$ cat src/rtl/fpa_int_encoder.sv
// -----------------------------------------------------------------------------
// fpa_int_encoder
//   Converts an 8-bit two's-complement integer into the 8-bit minifloat operand
//   format of the floating-point adder: {sign, exp[3:0], mant[2:0]} with a
//   hidden leading 1. Normalisation is a one-bit-per-cycle left shift under a
//   start/done handshake. Rounding truncates the magnitude; any dropped bits
//   raise the inexact flag. Zero is encoded as all zeros with the zero flag set.
//
// Parameters
//   BIAS        exponent bias, legal range 1..8 (BIAS + 7 must fit in 4 bits)
//
// Ports
//   clk         system clock, rising edge
//   clr         asynchronous active-low reset
//   start       conversion request, honoured only in IDLE
//   din         signed integer, captured on the edge that accepts start
//   ans         registered minifloat result, held until the next result
//   ans_except  [0] zero, [1] inexact, [3:2] reserved (0); registered with ans
//   busy        high in LOAD and NORM
//   done        one-cycle pulse in DONE; ans is valid from this cycle on
//   state       debug view of the FSM: IDLE=0, LOAD=1, NORM=2, DONE=3
// -----------------------------------------------------------------------------
module fpa_int_encoder #(
  parameter int BIAS = 7
) (
  input  logic       clk,
  input  logic       clr,
  input  logic       start,
  input  logic [7:0] din,
  output logic [7:0] ans,
  output logic [3:0] ans_except,
  output logic       busy,
  output logic       done,
  output logic [1:0] state
);

  typedef enum logic [1:0] {
    IDLE = 2'd0,
    LOAD = 2'd1,
    NORM = 2'd2,
    DONE = 2'd3
  } state_t;

  // Exponent of a value whose leading 1 is already in bit 7 (no shifts done).
  localparam logic [3:0] EXP_TOP = 4'(BIAS + 7);

  state_t     state_q;
  state_t     state_d;
  logic [7:0] in_reg;
  logic       sign;
  logic [7:0] mag;
  logic [2:0] cnt;
  logic [3:0] exp_val;

  // Every left shift moves the leading 1 one place up, so the exponent drops
  // by one per shift taken.
  assign exp_val = EXP_TOP - {1'b0, cnt};

  // ---------------------------------------------------------------------------
  // State register
  // ---------------------------------------------------------------------------
  // NOTE: sequential state uses non-blocking assignments so that every
  // register samples the pre-edge values, independent of statement order.
  always_ff @(posedge clk or negedge clr) begin
    if (!clr) state_q <= IDLE;
    else      state_q <= state_d;
  end

  // ---------------------------------------------------------------------------
  // Next-state logic
  // ---------------------------------------------------------------------------
  // NOTE: the hold value is assigned before the case so that no path leaves
  // state_d unassigned, which would otherwise infer a latch.
  always_comb begin
    state_d = state_q;
    unique case (state_q)
      IDLE: if (start)         state_d = LOAD;
      LOAD: state_d = (in_reg == 8'd0) ? DONE : NORM;
      NORM: if (mag[7])        state_d = DONE;
      DONE: state_d = IDLE;
      default: state_d = IDLE;
    endcase
  end

  // ---------------------------------------------------------------------------
  // Datapath and result registers
  // ---------------------------------------------------------------------------
  // NOTE: the working registers are reset as well as the outputs, so an
  // aborted conversion leaves no residue that could leak into a later result.
  always_ff @(posedge clk or negedge clr) begin
    if (!clr) begin
      in_reg     <= 8'd0;
      sign       <= 1'b0;
      mag        <= 8'd0;
      cnt        <= 3'd0;
      ans        <= 8'd0;
      ans_except <= 4'd0;
    end else begin
      unique case (state_q)
        IDLE: begin
          if (start) in_reg <= din;
        end
        LOAD: begin
          sign <= in_reg[7];
          // Negating -128 wraps back to 8'h80, which is the correct magnitude.
          mag  <= in_reg[7] ? 8'(~in_reg + 8'd1) : in_reg;
          cnt  <= 3'd0;
          if (in_reg == 8'd0) begin
            ans        <= 8'h00;
            ans_except <= 4'b0001;
          end
        end
        NORM: begin
          if (!mag[7]) begin
            mag <= mag << 1;
            cnt <= cnt + 3'd1;
          end else begin
            // Bit 7 is the hidden 1; the next three bits are kept and the
            // rest are truncated, only flagging inexact.
            ans        <= {sign, exp_val, mag[6:4]};
            ans_except <= {2'b00, |mag[3:0], 1'b0};
          end
        end
        default: ;
      endcase
    end
  end

  assign busy  = (state_q == LOAD) || (state_q == NORM);
  assign done  = (state_q == DONE);
  assign state = state_q;

endmodule

$ cat config.mk
export PLATFORM = ihp-sg13g2
export DESIGN_NAME = fpa_int_encoder
export DESIGN_NICKNAME = d
export VERILOG_FILES = /design/src/rtl/fpa_int_encoder.sv
export SDC_FILE = /design/constraint.sdc
export NUM_CORES = 1
export LEC_CHECK = 0
export BUFFER_PORTS_ARGS = -buffer_cell sg13g2_buf_4
export CAP_MARGIN = 20
export CORE_UTILIZATION = 45
export DETAILED_ROUTE_END_ITERATION = 12
export PLACE_DENSITY = 0.67
export SLEW_MARGIN = 20
export SYNTH_ARGS = -nofsm -noshare
export SYNTH_HDL_FRONTEND = slang
export SYNTH_SLANG_ARGS = --single-unit
$ cat constraint.sdc
create_clock -name clk -period 2.9 [get_ports clk]
set_clock_uncertainty 0.1 [all_clocks]
set_input_delay 0.58 -clock clk [delete_from_list [all_inputs] [get_ports clk]]
set_output_delay 0.58 -clock clk [all_outputs]
set_load 0.01 [all_outputs]
$ cat ihp-sg13g2_excerpts/config.mk
# Some lines of ihp-sg13g2/config.mk
# A value set with ?= is a default, which the design's own settings replace.
export DONT_USE_CELLS += \
sg13g2_lgcp_1 \
sg13g2_sighold \
sg13g2_slgcp_1 \
sg13g2_dfrbp_2
export IO_PLACER_V ?= Metal2
export IO_PLACER_H ?= Metal3
export MIN_ROUTING_LAYER    ?= Metal2
export MAX_ROUTING_LAYER    ?= Metal5
$ cat ihp-sg13g2_excerpts/tech.lef
# Some lines of ihp-sg13g2/lef/sg13g2_tech.lef
LAYER Metal1
  TYPE ROUTING ;
  DIRECTION HORIZONTAL ;
  PITCH 0.42 ;
  WIDTH 0.16 ;
END Metal1
LAYER Metal2
  TYPE ROUTING ;
  DIRECTION VERTICAL ;
  PITCH 0.48 ;
  WIDTH 0.20 ;
END Metal2
LAYER Metal3
  TYPE ROUTING ;
  DIRECTION HORIZONTAL ;
  PITCH 0.42 ;
  WIDTH 0.20 ;
END Metal3
LAYER Metal4
  TYPE ROUTING ;
  DIRECTION VERTICAL ;
  PITCH 0.48 ;
  WIDTH 0.20 ;
END Metal4
LAYER Metal5
  TYPE ROUTING ;
  DIRECTION HORIZONTAL ;
  PITCH 0.42 ;
  WIDTH 0.20 ;
END Metal5
# Some lines of ihp-sg13g2/lef/sg13g2_stdcell.lef
SITE CoreSite
  CLASS CORE ;
  SIZE 0.48 BY 3.78 ;
END CoreSite
$ cat ihp-sg13g2_excerpts/setRC.tcl
# Some lines of ihp-sg13g2/setRC.tcl
# kohm/um and pF/um, for estimates until the routed wires are extracted.
set_layer_rc -layer Metal2 -resistance 2.53519E-03 -capacitance 1.69121E-04
set_layer_rc -layer Metal3 -resistance 1.54329E-03 -capacitance 1.82832E-04
set_layer_rc -layer Metal4 -resistance 6.31424E-04 -capacitance 1.66454E-04
set_layer_rc -layer Metal5 -resistance 6.84051E-04 -capacitance 8.57431E-05
set_wire_rc -signal -resistance 2.07259E-03 -capacitance 1.73072E-04
set_wire_rc -clock -resistance 2.48603E-03 -capacitance 1.44812E-04
$ cat ihp-sg13g2_excerpts/cells.lib
/* An excerpt, not the whole library; the values are those that the flow read. Cells: for some kinds
   of gate, the type with the most total area after synthesis of the first run. It also covers part
   of the worst setup path after synthesis of the first run. Delay tables are given for some arcs of
   that path. Other cells, attributes and tables are omitted. */
/* ihp-sg13g2/lib/sg13g2_stdcell_typ_1p20V_25C.lib */
library (sg13g2_stdcell_typ_1p20V_25C) {
  delay_model : table_lookup;
  capacitive_load_unit (1,pf);
  leakage_power_unit : "1pW";
  time_unit : "1ns";
  voltage_unit : "1V";
  input_threshold_pct_fall : 50;
  input_threshold_pct_rise : 50;
  nom_temperature : 25;
  nom_voltage : 1.2;
  output_threshold_pct_fall : 50;
  output_threshold_pct_rise : 50;
  slew_lower_threshold_pct_fall : 20;
  slew_lower_threshold_pct_rise : 20;
  slew_upper_threshold_pct_fall : 80;
  slew_upper_threshold_pct_rise : 80;
  operating_conditions (sg13g2_stdcell_typ_1p20V_25C) {
    process : 1;
    temperature : 25;
    voltage : 1.2;
  }
  lu_table_template (TIMING_DELAY_7x7ds1) {
    variable_1 : input_net_transition;
    variable_2 : total_output_net_capacitance;
  }
  cell (sg13g2_buf_1) {
    area : 7.2576;
    pin (X) {
      direction : "output";
      function : "A";
      timing () {
        related_pin : "A";
        timing_sense : positive_unate;
        timing_type : combinational;
        cell_rise (TIMING_DELAY_7x7ds1) {
          index_1 ("0.0186, 0.0966, 0.174, 0.3294, 0.6408, 1.263, 2.5074");
          index_2 ("0.001, 0.0234, 0.039, 0.0648, 0.108, 0.18, 0.3");
          values ( \
            "0.0497009, 0.115315, 0.158891, 0.230819, 0.350969, 0.551218, 0.884669", \
            "0.0829743, 0.149228, 0.192875, 0.26469, 0.385024, 0.585176, 0.91895", \
            "0.103788, 0.170779, 0.214343, 0.286279, 0.406452, 0.606907, 0.940268", \
            "0.132908, 0.202704, 0.246186, 0.317797, 0.437829, 0.63809, 0.971759", \
            "0.172056, 0.249008, 0.292117, 0.363637, 0.483223, 0.683356, 1.01661", \
            "0.224761, 0.315172, 0.358203, 0.429152, 0.5489, 0.747993, 1.08054", \
            "0.295565, 0.406667, 0.45348, 0.525325, 0.64542, 0.845755, 1.1786" \
          );
        }
      }
    }
    pin (A) {
      direction : "input";
      capacitance : 0.00226339;
    }
  }
  cell (sg13g2_dfrbpq_1) {
    area : 48.9888;
    cell_leakage_power : 510.516;
    pin (Q) {
      direction : "output";
      function : "IQ";
    }
    pin (CLK) {
      direction : "input";
      capacitance : 0.00276968;
    }
    pin (D) {
      direction : "input";
      capacitance : 0.00141962;
    }
    pin (RESET_B) {
      direction : "input";
      capacitance : 0.00508666;
    }
    ff (IQ,IQN) {
      clear : "RESET_B'";
      clocked_on : "CLK";
      next_state : "D";
    }
  }
  cell (sg13g2_mux2_1) {
    area : 18.144;
    cell_leakage_power : 246.339;
    pin (X) {
      direction : "output";
      function : "(!S*A0)+(S*A1)";
    }
    pin (A0) {
      direction : "input";
      capacitance : 0.00278055;
    }
    pin (A1) {
      direction : "input";
      capacitance : 0.00288461;
    }
    pin (S) {
      direction : "input";
      capacitance : 0.00505031;
    }
  }
  cell (sg13g2_nand2_1) {
    area : 7.2576;
    pin (Y) {
      direction : "output";
      function : "!(A*B)";
      timing () {
        related_pin : "B";
        timing_sense : negative_unate;
        timing_type : combinational;
        cell_fall (TIMING_DELAY_7x7ds1) {
          index_1 ("0.0186, 0.0966, 0.174, 0.3294, 0.6408, 1.263, 2.5074");
          index_2 ("0.001, 0.0234, 0.039, 0.0648, 0.108, 0.18, 0.3");
          values ( \
            "0.0350609, 0.128175, 0.191859, 0.297118, 0.473446, 0.766725, 1.25585", \
            "0.0596944, 0.16506, 0.229528, 0.335047, 0.5114, 0.805367, 1.2942", \
            "0.0739712, 0.196359, 0.264002, 0.370969, 0.547623, 0.84148, 1.33094", \
            "0.0923331, 0.247586, 0.323694, 0.43819, 0.618674, 0.913244, 1.40263", \
            "0.116725, 0.327295, 0.421046, 0.55329, 0.750662, 1.05624, 1.54838", \
            "0.151386, 0.445147, 0.56843, 0.735453, 0.970356, 1.31214, 1.83084", \
            "0.202186, 0.606791, 0.781096, 1.00635, 1.30755, 1.72415, 2.31785" \
          );
        }
      }
    }
    pin (A) {
      direction : "input";
      capacitance : 0.00288593;
    }
    pin (B) {
      direction : "input";
      capacitance : 0.00297812;
    }
  }
  cell (sg13g2_o21ai_1) {
    area : 9.072;
    cell_leakage_power : 126.64;
    pin (Y) {
      direction : "output";
      function : "!((A1+A2)*B1)";
    }
    pin (A1) {
      direction : "input";
      capacitance : 0.00337155;
    }
    pin (A2) {
      direction : "input";
      capacitance : 0.0033406;
    }
    pin (B1) {
      direction : "input";
      capacitance : 0.00320963;
    }
  }
}
* Word-level counts from Yosys, hierarchy flattened
Index checks and enable logic that the tools add are counted.
Cells by class: shift operators 0, magnitude comparators 0, reduce and logical (&&, ||, !) cells 9, $add $sub $neg 3, multiply operators 0, bitwise gates (word level) 1, divide/modulo/power cells 0, eq/ne operators 7, muxes and demuxes 15
Operators by type and width (count):
- $mux 8 | 4
- $pmux 8 s2 | 2
- $add 8x1->8 const B | 1
- $logic_not 8->1 | 1
- $mux 4 | 2
- $ne 2x2->1 const B | 4
- $not 8->8 | 1
- $pmux 2 s4 | 1
- $pmux 4 s2 | 1
- $pmux 3 s2 | 1
- $reduce_and 2->1 | 3
- $eq 2x2->1 const B | 2
- $mux 2 | 2
- $reduce_or 4->1 | 1
- $sub 4x3->4 const A | 1
- $add 3x1->3 const B | 1
- $mux 3 | 1
- $reduce_and 3->1 | 1
- $eq 2x1->1 const B | 1
- $logic_not 2->1 | 1
- $reduce_bool 2->1 | 1
- $logic_or 1x1->1 | 1
- $mux 1 | 1
Storage, ports and cells: bits in latches 0, bits in writable memories 0, output and inout port bits 16, input port bits 11, bits in registers 34, memory bits (read-only) 0, word-level logic and storage cells 43, memories kept 0

* Longest topological paths before layout
Gate-level depths: netlist of the first run.
depth in word-level cells 4, mapped depth 6, gate-level depth less buffers 4

* Worst setup path after synthesis of the first run
Ideal clock, no wire load.
path type flip-flop to output port, start reg state_q[0] (netlist: state[0]), end out busy, setup slack 1623 ps, stages on the path, launching flop included 5, arrival time 597 ps, buffers on the path 2, data required time 2220 ps, cells stage by stage dfrbpq_1 buf_2 nand2b_1 buf_1 nand2_1
On the way: cells in the longest elaborated chain, start to end 2, elaborated cells on any way between the ends 3, classes of those cells 2 x eq/ne; 1 x reduce/logical
Ends and longest elaborated chain:
- start: declaration | line 47 | state_t state_q;
- start signal: assignment | line 66 | else state_q <= state_d;
- $eq 2x1->1 or $eq 2x2->1 (tied branches) | line 129 | assign busy = (state_q == LOAD) || (state_q == NORM);
- $logic_or 1x1->1 * | line 129
- end: declaration | line 32 | output logic busy,
Mark *: on every way between the ends. The rest lies on a longest branch, timed or not.

* Final worst setup path of the first run
start reg state_q[0] (netlist: state[0]), end out done
On the way: cells in the longest elaborated chain, start to end 1
Ends and longest elaborated chain:
- $eq 2x2->1 | line 130 | assign done = (state_q == DONE);
- end: declaration | line 33 | output logic done,
Every way passes these cells.

* Use of the excerpt's cells after synthesis of the first run
Instances and area:
- dfrbpq_1 | count 32, area of all instances 1567.6 µm²
- mux2_1 | count 18, area of all instances 326.6 µm²
- o21ai_1 | count 25, area of all instances 226.8 µm²
- nand2_1 | count 13, area of all instances 94.3 µm²
- buf_1 | count 7, area of all instances 50.8 µm²
- types not in the excerpt (23) | count 74, area of all instances 712.9 µm²
- all cells | count 169, area of all instances 2979.1 µm²

* Slew, load and delay along the worst setup path after synthesis of the first run
Ideal clock, no wire load.
Launch: path type flip-flop to output port, launch clock arrival 0.0000 ns
Arcs:
- dfrbpq_1 | timing arc CLK->Q, edges rise->fall, slew at the input 0.0000 ns, output load 0.0126 pF, arc delay 0.1736 ns
- buf_2 | timing arc A->X, edges fall->fall, slew at the input 0.0477 ns, output load 0.0185 pF, arc delay 0.0983 ns
- nand2b_1 | timing arc B->Y, edges fall->rise, slew at the input 0.0418 ns, output load 0.0078 pF, arc delay 0.0550 ns
- buf_1 | timing arc A->X, edges rise->rise, slew at the input 0.0499 ns, output load 0.0329 pF, arc delay 0.1554 ns
- nand2_1 | timing arc B->Y, edges rise->fall, slew at the input 0.1419 ns, output load 0.0100 pF, arc delay 0.1144 ns
End of the path: arrival time 0.5966 ns, data required time 2.2200 ns, setup slack 1.6234 ns

==> results of run 1 <==
[cell usage after synthesis]
cell       n  share of area
nor4_2     1         0.0073
dfrbpq_1  32           0.53
buf_2      2         0.0061
and2_1     1         0.0030
nor2_1    10          0.024
nor2b_1    4          0.012
nand4_1    4          0.015
xnor2_1    5          0.024
inv_1     10          0.018
or2_1      3         0.0091
a22oi_1    3          0.011
mux2_2     1         0.0067
mux2_1    18           0.11
a21oi_1    9          0.027
nand3_1    1         0.0030
tielo      1         0.0024
xor2_1     2         0.0097
nor3_1     5          0.015
nand2b_1   3         0.0091
nor2_2     1         0.0037
o21ai_1   25          0.076
nand2_1   13          0.032
nand2_2    1         0.0037
nor4_1     4          0.015
or3_1      1         0.0043
buf_4      1         0.0049
a21o_1     1         0.0043
buf_1      7          0.017
[cell usage in the layout, fill, tap and decap left out, types with 4 or more instances in the layout]
cell	Yosys	routed
nor3_1	5	5
inv_1	10	10
buf_4	1	33
a21oi_1	9	9
nor2b_1	4	4
nand2_1	13	13
nor2_1	10	10
o21ai_1	25	25
buf_1	7	15
xnor2_1	5	5
nand4_1	4	4
nor4_1	4	4
dfrbpq_1	32	32
mux2_1	18	18
[worst max-delay path, cell delays in order, from the launching register on]
cell and delay (ns):
dfrbpq_1 0.20, buf_1 0.15, inv_1 0.07, buf_1 0.14
buf_1 0.16, nor2_1 0.16, buf_4 0.14
[per-stage QoR]
stage | utilization | std cells | hold slack [ns] | setup WS, ns
2_1_floorplan | - | 170 | 0.1627 | 1.623
3_3_place_gp | 0.5249 | 199 | 0.1938 | 1.259
3_5_place_dp | 0.5249 | 199 | 0.1838 | 1.236
4_1_cts | 0.5454 | 208 | 0.1935 | 0.9826
5_1_grt | 0.5454 | 208 | 0.2086 | 0.8471
6_report | 0.5454 | 208 | 0.1913 | 0.9734
[cell type report]
type / instances / share of cell area
inverter: 10 / 0.01559
sequential: 32 / 0.4491
multi-input combinational: 116 / 0.3628
tie: 2 / 0.004158
clock buffer: 9 / 0.03742
timing repair buffer: 39 / 0.1310
[layer usage]
metal / vias to the layer above / track usage / part of all wire / wire length (um)
Metal5: - / 0 / 0 / 0
Metal4: 0 / 0 / 0.0099 / 50
Metal3: 12 / 0.09103 / 0.45 / 2276
Metal2: 535 / 0.1366 / 0.54 / 2707
Metal1: 684 / - / - / -
[power breakdown]
part           switching, mW  total, mW  internal, mW
Sequential             0.115      0.988         0.872
Combinational          0.308      0.641         0.332
Clock                 0.0959      0.209         0.113
[cell families (layout without fill, tap and decap cells)]
| group | Yosys count | after routing | share of synthesized area |
|---|---|---|---|
| simple gates | 52 | 52 | 0.1559 |
| compound gates | 38 | 38 | 0.1187 |
| flops | 32 | 32 | 0.5262 |
| buf+inv | 20 | 58 | 0.04629 |
| mux | 19 | 19 | 0.1163 |
| xor+xnor | 7 | 7 | 0.03411 |
| other cells | 1 | 2 | 0.002436 |
[path summary, 6_finish.rpt]
path / from / end / depth (start not counted)
max: state[0] / done / 6
min: sign / sign / 2
max reg2reg: state[1] / ans[6] / 6
min reg2reg: sign / sign / 2
max in group asynchronous: clr / ans[7] / 4
min in group asynchronous: clr / in_reg[7] / 1
==> results.md, run 1 <==
* Status: complete, no violations
* Post-DP Area at between 3000 and 4000 sq um
* Pwr Total at 1.837 mW
* Hold WC Path Type: register to register
* 1st-pass router iterations at 4
* Post_cts resized at 0
* CTS root buf: buf_4
* Worst-Skew Late Latency at 0.22 ns
* Max clock buf depth at 2
* Io pins at 27
* Vias/cell at 5.918
* Buffers on Ports at 24
* Synth Register Bits at 32
* Sequential standard cell area at 1568 sq um
* Diodes inserted at 0
* Setup TNS at 0 ns
* Die footprint at 13,540 sq um
* Max Slew Vio Count at 0
* Syn Area/Cell at 17.63 sq um
* Peak supply drop at 4904 uV
* Synthesized cell area at 2979 sq um
* Reg2Reg Setup Slack at 1.25 ns
* Proportion of layout cells with a drive suffix above 1 at 0.1779
* DRC viols at 0
* CTS tree: done
* Final wirelength at 5.034 mm
* Vias at 1,231
* Critical path data required time at 2.22 ns
* CTS sink count at 32
* Initial antenna violation count at 0
* Crit path arrival time at 1.25 ns
* Number of post-CTS setup repair buffers at 0
* Fmax at 0.5191 GHz
* Worst Path Max Fanout at 8
* Global-route wire length before repair at 8.294 mm
* Total core area at 6401 sq um
* Worst Tran Pin Value at 0.2470 ns
* Starting Density at 0.4654
* Max-fanout violation count at 0
* Design Area, Final at around 3500 sq um
* Tapcells at 0
* Area Overhead vs Synth at 17.17%
* Final Setup Violations at 0
* Overflow after GRT at 0
* Clk pin slew, worst setup/hold paths at 0.04 ns
* CP Launch Type: register
* Final min period at 1.927 ns
* DRT antenna net count at 0
* Fillers at approximately 350
* Cells after Synth at 169
* P_leak at 203.5 nW
* WL per Instance at 24.20 um
* Max-Cap Viols at 0
* Synthesis Warnings at 1
* Overall routing resource usage at 0.05548
* Initial DRC count at 65
* Distinct cells, synth at 28
* Setup Crit Path Kind: register to output port
* CTS Buf Count at 9
* Largest net degree at the start of global routing at 9
* Period utilization at 0.6643
* Hold buffer count at cts at 0
* H-tree depth at 3
* Final Hold Viols at 0
* Die Wd at 116.4 um
* Area of the multi-input gates at 1266 sq um
* Site row count at 21
* Vias in the first global route at 1,347
* Final net count at 221
* Die height at between 100 and 150 um
* CP endpoint kind: output port
* DP HPWL at around 3.9 mm
* RSZ-0062 raised after global routing: no
* Post-synthesis sequential area ratio at 0.5262
* RePlAce Congestion at 0.4825
* Max-slew headroom at 0.9015
* Pwr dens at roughly 530 nW/um^2
(Power assumes the default switching activity.)
==> run 2: changes to the inputs <==
PLACE_DENSITY = 0.69   (was 0.67)
clock period = 1.73 ns   (was 2.9 ns; I/O delays follow)
==> run 2 against run 1 <==
  * Global-route usage up 0.052 points
  * Sequential share of layout area is the same
  * Clock power increased by 70%
  * Critical path depth fell by 1
  * Hold slack worse by 0.00068 ns
  * Count of clock-buffer cells in the layout stayed put
  * First-iteration DRC count is 22% lower
  * Utilization is the same
  * Cell count did not move
  * Critical path type unchanged
  * Critical endpoint is now busy
==> results.md, run 2 (synthesis results as in run 1) <==
* CTS tree: done
* Worst reg2reg startpoint: in_reg[0]
* Max Slew Vio Count at 0
* Sw frac at 0.2849
* WL per Instance at between 20 and 25 um
* Largest net degree at the start of global routing at 9
* Period utilization at 0.9257
* CTS root buf: buf_4
* DRT antenna net count at 0
* Net Sw Power at 0.8805 mW
* Worst-Skew Late Latency at approximately 0.22 ns
* Reg2reg path depth at 5
* Vias in the first global route at 1,322
* Max-slew headroom at 0.8327
* Final net count at roughly 220
* Diodes inserted at 0
* Initial antenna violation count at 0
* Proportion of layout cells with a drive suffix above 1 at 0.1779
* Clk pin slew, worst setup/hold paths at 0.04 ns
* GR peak layer: Metal2
* Tapcells at 0
* Pwr dens at 885.3 nW/um^2
* Max-fanout violation count at 0
* 1st-pass router iterations at 4
* Die Wd at 116.4 um
* Max clock buf depth at 2
* Io pins at 27
* P_int at 2.210 mW
* Critical path data required time at 1.28 ns
* Post_cts resized at 0
* CTS Buf Count at 9
* Total core area at roughly 6400 sq um
* DRC viols at 0
* Sequential share of power at 0.540
* Sequential standard cell area at 1568 sq um
* CTS sink count at 32
* Area Overhead vs Synth at 17.17%
* Vias at between 1,000 and 1,500
* Site row count at 21
* Final min period at 1.601 ns
* Final Setup Violations at 0
* Combinational share of power at 0.346
* RSZ-0062 raised after global routing: no
* Grt Metal2 use at 0.1478
* Share of power burned in the clock network at 0.115
* Max-Cap Viols at 0
* Most frequent cells in the layout: 33 x buf_4, 32 x dfrbpq_1, 25 x o21ai_1
* DP HPWL at 4.060 mm
* Inst Count DP at about 200
* Non-Filler Instances at around 210
* Final wirelength at 5.094 mm
* Hold Crit Depth at 2
* Starting Density at 0.4654
* Worst Tran Pin Value at between 0.4 and 0.5 ns
* Final Hold Viols at 0
* CP Launch Type: register
* Worst Path Max Fanout at 7
* Setup TNS at 0 ns
* Initial DRC count at 51
* Vias/cell at 6.024
* GR Util Metal3 at 0.08453
* Die footprint at 13,540 sq um
* Number of post-CTS setup repair buffers at 0
* Crit path arrival time at 1.16 ns
* Peak supply drop at 5499 uV
* Worst R2R End: ans[0]
* Overall routing resource usage at 0.05600
* Hold WC Path Type: register to register
* Global-route wire length before repair at 8.344 mm
* CP endpoint kind: output port
* Worst hold endpoint: sign
* Die height at 116.4 um
* Fillers at 371
* Most common cell after layout, fill and taps aside: buf_4
* RePlAce Congestion at ~0.49
* Reg2Reg Setup Slack at just over 0.3 ns
* Buffers on Ports at 24
* Area of the multi-input gates at 1266 sq um
* Hold_sp: sign
* GR Layer Usage Metal4 at 0
* Overflow after GRT at 0
* Hold buffer count at cts at 0
* P_leak at 198.8 nW
* Setup Crit Path Kind: register to output port
* Status: complete, no violations
* H-tree depth at 3
* Fmax at 0.6244 GHz
## run 2: cell counts in the layout (fill, tap and decap cells not counted)
No cell type changed its count.
## run 2: how the worst max path moves through the flow
stage	startpoint	end	cells past startpoint
after CTS	state[1]	busy	5
after floorplan	in_reg[0]	ans[6]	5
after global placement	in_reg[0]	ans_except[1]	4
after global routing	state[1]	busy	5
final	state[1]	busy	5
after detailed placement	in_reg[0]	ans_except[1]	4
## run 2: per-stage QoR
step	worst slack [ns]	power (mW)	util	hold slack, ns	instance area [sq um]
2_1_floorplan	0.6204	2.374	-	0.1627	2987
3_3_place_gp	0.3294	2.725	0.5249	0.1857	3360
3_5_place_dp	0.3090	2.754	0.5249	0.1856	3360
4_1_cts	0.1411	3.111	0.5454	0.1962	3491
5_1_grt	0.02380	3.280	0.5454	0.1919	3491
6_report	0.1286	3.091	0.5454	0.1906	3491
## run 2: critical path, cell delays in order (launching register included)
cell and delay [ns]:
dfrbpq_1 0.25, buf_1 0.15, buf_1 0.14, nand2_1 0.21, nand2_1 0.08, buf_4 0.11
## run 2: area by class of cell
class                           count  area share
Multi-Input combinational cell    116      0.3628
Sequential cell                    32      0.4491
Timing Repair Buffer               39      0.1310
Inverter                           10     0.01559
Tie cell                            2    0.004158
Clock buffer                        9     0.03742
## run 2: power groups by stage
stage / clock network [mW] / logic, mW / registers, mW
floorplan: 0 / 0.744 / 1.63
global placement: 0 / 1.05 / 1.67
detailed placement: 0 / 1.07 / 1.68
CTS: 0.364 / 1.08 / 1.67
global route: 0.388 / 1.19 / 1.70
finish: 0.355 / 1.07 / 1.67
## run 2: metal layers
layer / vias to the layer above / routed length, um / part of all wire
Metal3: 13 / 2210 / 0.43
Metal5: - / 0 / 0
Metal4: 0 / 59 / 0.012
Metal2: 557 / 2824 / 0.55
Metal1: 683 / - / -
==> run 3: changes to the inputs <==
PLACE_DENSITY = 0.67   (was 0.69)
clock period = 2 ns   (was 1.73 ns; I/O delays follow)
==> run 3 against run 2 <==
  * Sequential cell count stayed put
  * Design area barely moved
  * Hold slack better by 0.014 ns
  * Critical endpoint is now done
  * Clock power is 14% lower
  * Critical path type unchanged
  * Setup slack improved by 0.23 ns
  * Sequential share of layout area about the same
  * Sequential power decreased by 14%
==> results.md, run 3 (synthesis results as in run 1) <==
* Proportion of layout cells with a drive suffix above 1 at 0.1827
* Setup Crit Path Kind: register to output port
* Peak supply drop at 4762 uV
* Most frequent cells in the layout: 33 x buf_4, 32 x dfrbpq_1, 25 x o21ai_1
* Worst Tran Pin Value at 0.4516 ns
* DRC viols at 0
* Cell mode on critical path: buf_1
* Final net count at ~220
* Status: complete, no violations
* Slowest CP cell: dfrbpq_1
* Max incr delay on CP at 0.22 ns
* Design Area, Final at 3493 sq um
* Overall routing resource usage at 0.05728
* Hold WC Path Type: register to register
* Net Sw Power at 0.7666 mW
* Io pins at 27
* H-tree depth at 3
* Die footprint at 13,540 sq um
* CTS Buf Count at 9
* DP HPWL at 4.069 mm
* Post-DP Area at 3362 sq um
* Final wirelength at 5.209 mm
* Overflow after GRT at 0
* P_leak at roughly 200 nW
* Area Overhead vs Synth at 17.24%
* CTS sink count at 32
* Max Slew Vio Count at 0
* Share of power burned in the clock network at 0.113
* 1st-pass router iterations at 4
* Vias at 1,279
* Worst-Skew Late Latency at 0.22 ns
* Combinational share of power at 0.354
* Period utilization at 0.8195
* Crit path arrival time at 1.14 ns
* CTS root buf: buf_4
* Max-fanout violation count at 0
* CP cell instances: buf_1 > buf_1 > inv_1 > nor2_1 > buf_4
* Fmax at 0.6102 GHz
* Max-Cap Viols at 0
* Site row count at 21
* Initial DRC count at 55
* CP endpoint kind: output port
* Sequential share of power at 0.532
* Clk pin slew, worst setup/hold paths at roughly 0.040 ns
* Max clock buf depth at 2
* Critical path data required time at 1.50 ns
* Final Setup Violations at 0
* Initial antenna violation count at 0
* WL per Instance at roughly 25 um
* Post_cts resized at 0
* Die Wd at ~120 um
* Pwr dens at 767.7 nW/um^2
* Hold buffer count at cts at 0
* Global-route wire length before repair at 8.373 mm
* Max-slew headroom at 0.8199
* Total core area at 6401 sq um
* P_int at 1.915 mW
* Setup TNS at 0 ns
* Number of post-CTS setup repair buffers at 0
* Tightest hold margin at 0.2045 ns
* Final min period at 1.639 ns
* Setup ws final at 0.3611 ns
* Most common cell after layout, fill and taps aside: buf_4
* Sw frac at 0.2859
* RePlAce Congestion at 0.4858
* Tapcells at 0
* Die height at 116.4 um
* RSZ-0062 raised after global routing: no
* Starting Density at 0.4654
* Largest net degree at the start of global routing at 9
* Final Hold Viols at 0
* DRT antenna net count at 0
* CTS tree: done
* Diodes inserted at 0
* Vias/cell at around 6
* Buffers on Ports at 24
* CP Launch Type: register
* Worst Path Max Fanout at 8
* Vias in the first global route at 1,310
* DP Worst Slack at 0.5325 ns
==> run 3: cell count changes in the layout (fill, tap and decap cells not counted) <==
cell   delta
buf_1     -1
buf_2     +1
==> run 3: final timing paths <==
check / startpoint / to / slack [ns] / depth (start not counted)
worst max-delay path: state[1] / done / 0.36 / 5
worst min-delay path: ans[1] / ans[1] / 0.20 / 2
worst max register to register: in_reg[0] / ans[7] / 0.56 / 5
worst min register to register: ans[1] / ans[1] / 0.20 / 2
max in group asynchronous: clr / ans_except[1] / 1.06 / 3
min in group asynchronous: clr / in_reg[6] / 0.28 / 1
==> run 3: metal layers <==
metal	GRT usage	up-vias	wire length (um)
Metal1	-	689	-
Metal2	0.1502	576	2888
Metal3	0.08713	14	2252
Metal4	0	0	67
Metal5	0	-	0
==> run 3: layout make-up <==
class	instances	area (sq um)
fill	340	2908
sequential	32	1568
multi-input combinational	116	1266
timing repair buffer	39	459.0
clock buffer	9	130.6
inverter	10	54.43
tie	2	14.52
==> run 3: power groups by stage <==
stage	Sequential, mW	Clock, mW	Combinational (mW)
final	1.43	0.304	0.950
after global routing	1.46	0.342	1.06
after CTS	1.43	0.314	0.957
after detailed placement	1.44	0	0.955
after global placement	1.43	0	0.935
after floorplan	1.41	0	0.643
==> run 3: per-stage QoR <==
stage	power [mW]	cells	utilization
final	2.682	208	0.5456
after detailed placement	2.393	199	0.5252
after floorplan	2.053	170	-
after global routing	2.859	208	0.5456
after CTS	2.701	208	0.5456
after global placement	2.364	199	0.5252
==> run 3: worst max-delay path: cells and delay by family, from the launching register on <==
family,cells,cell delay (ns)
DFF,1,0.22
buffers and inverters,4,0.55
and+or+nand+nor,1,0.14
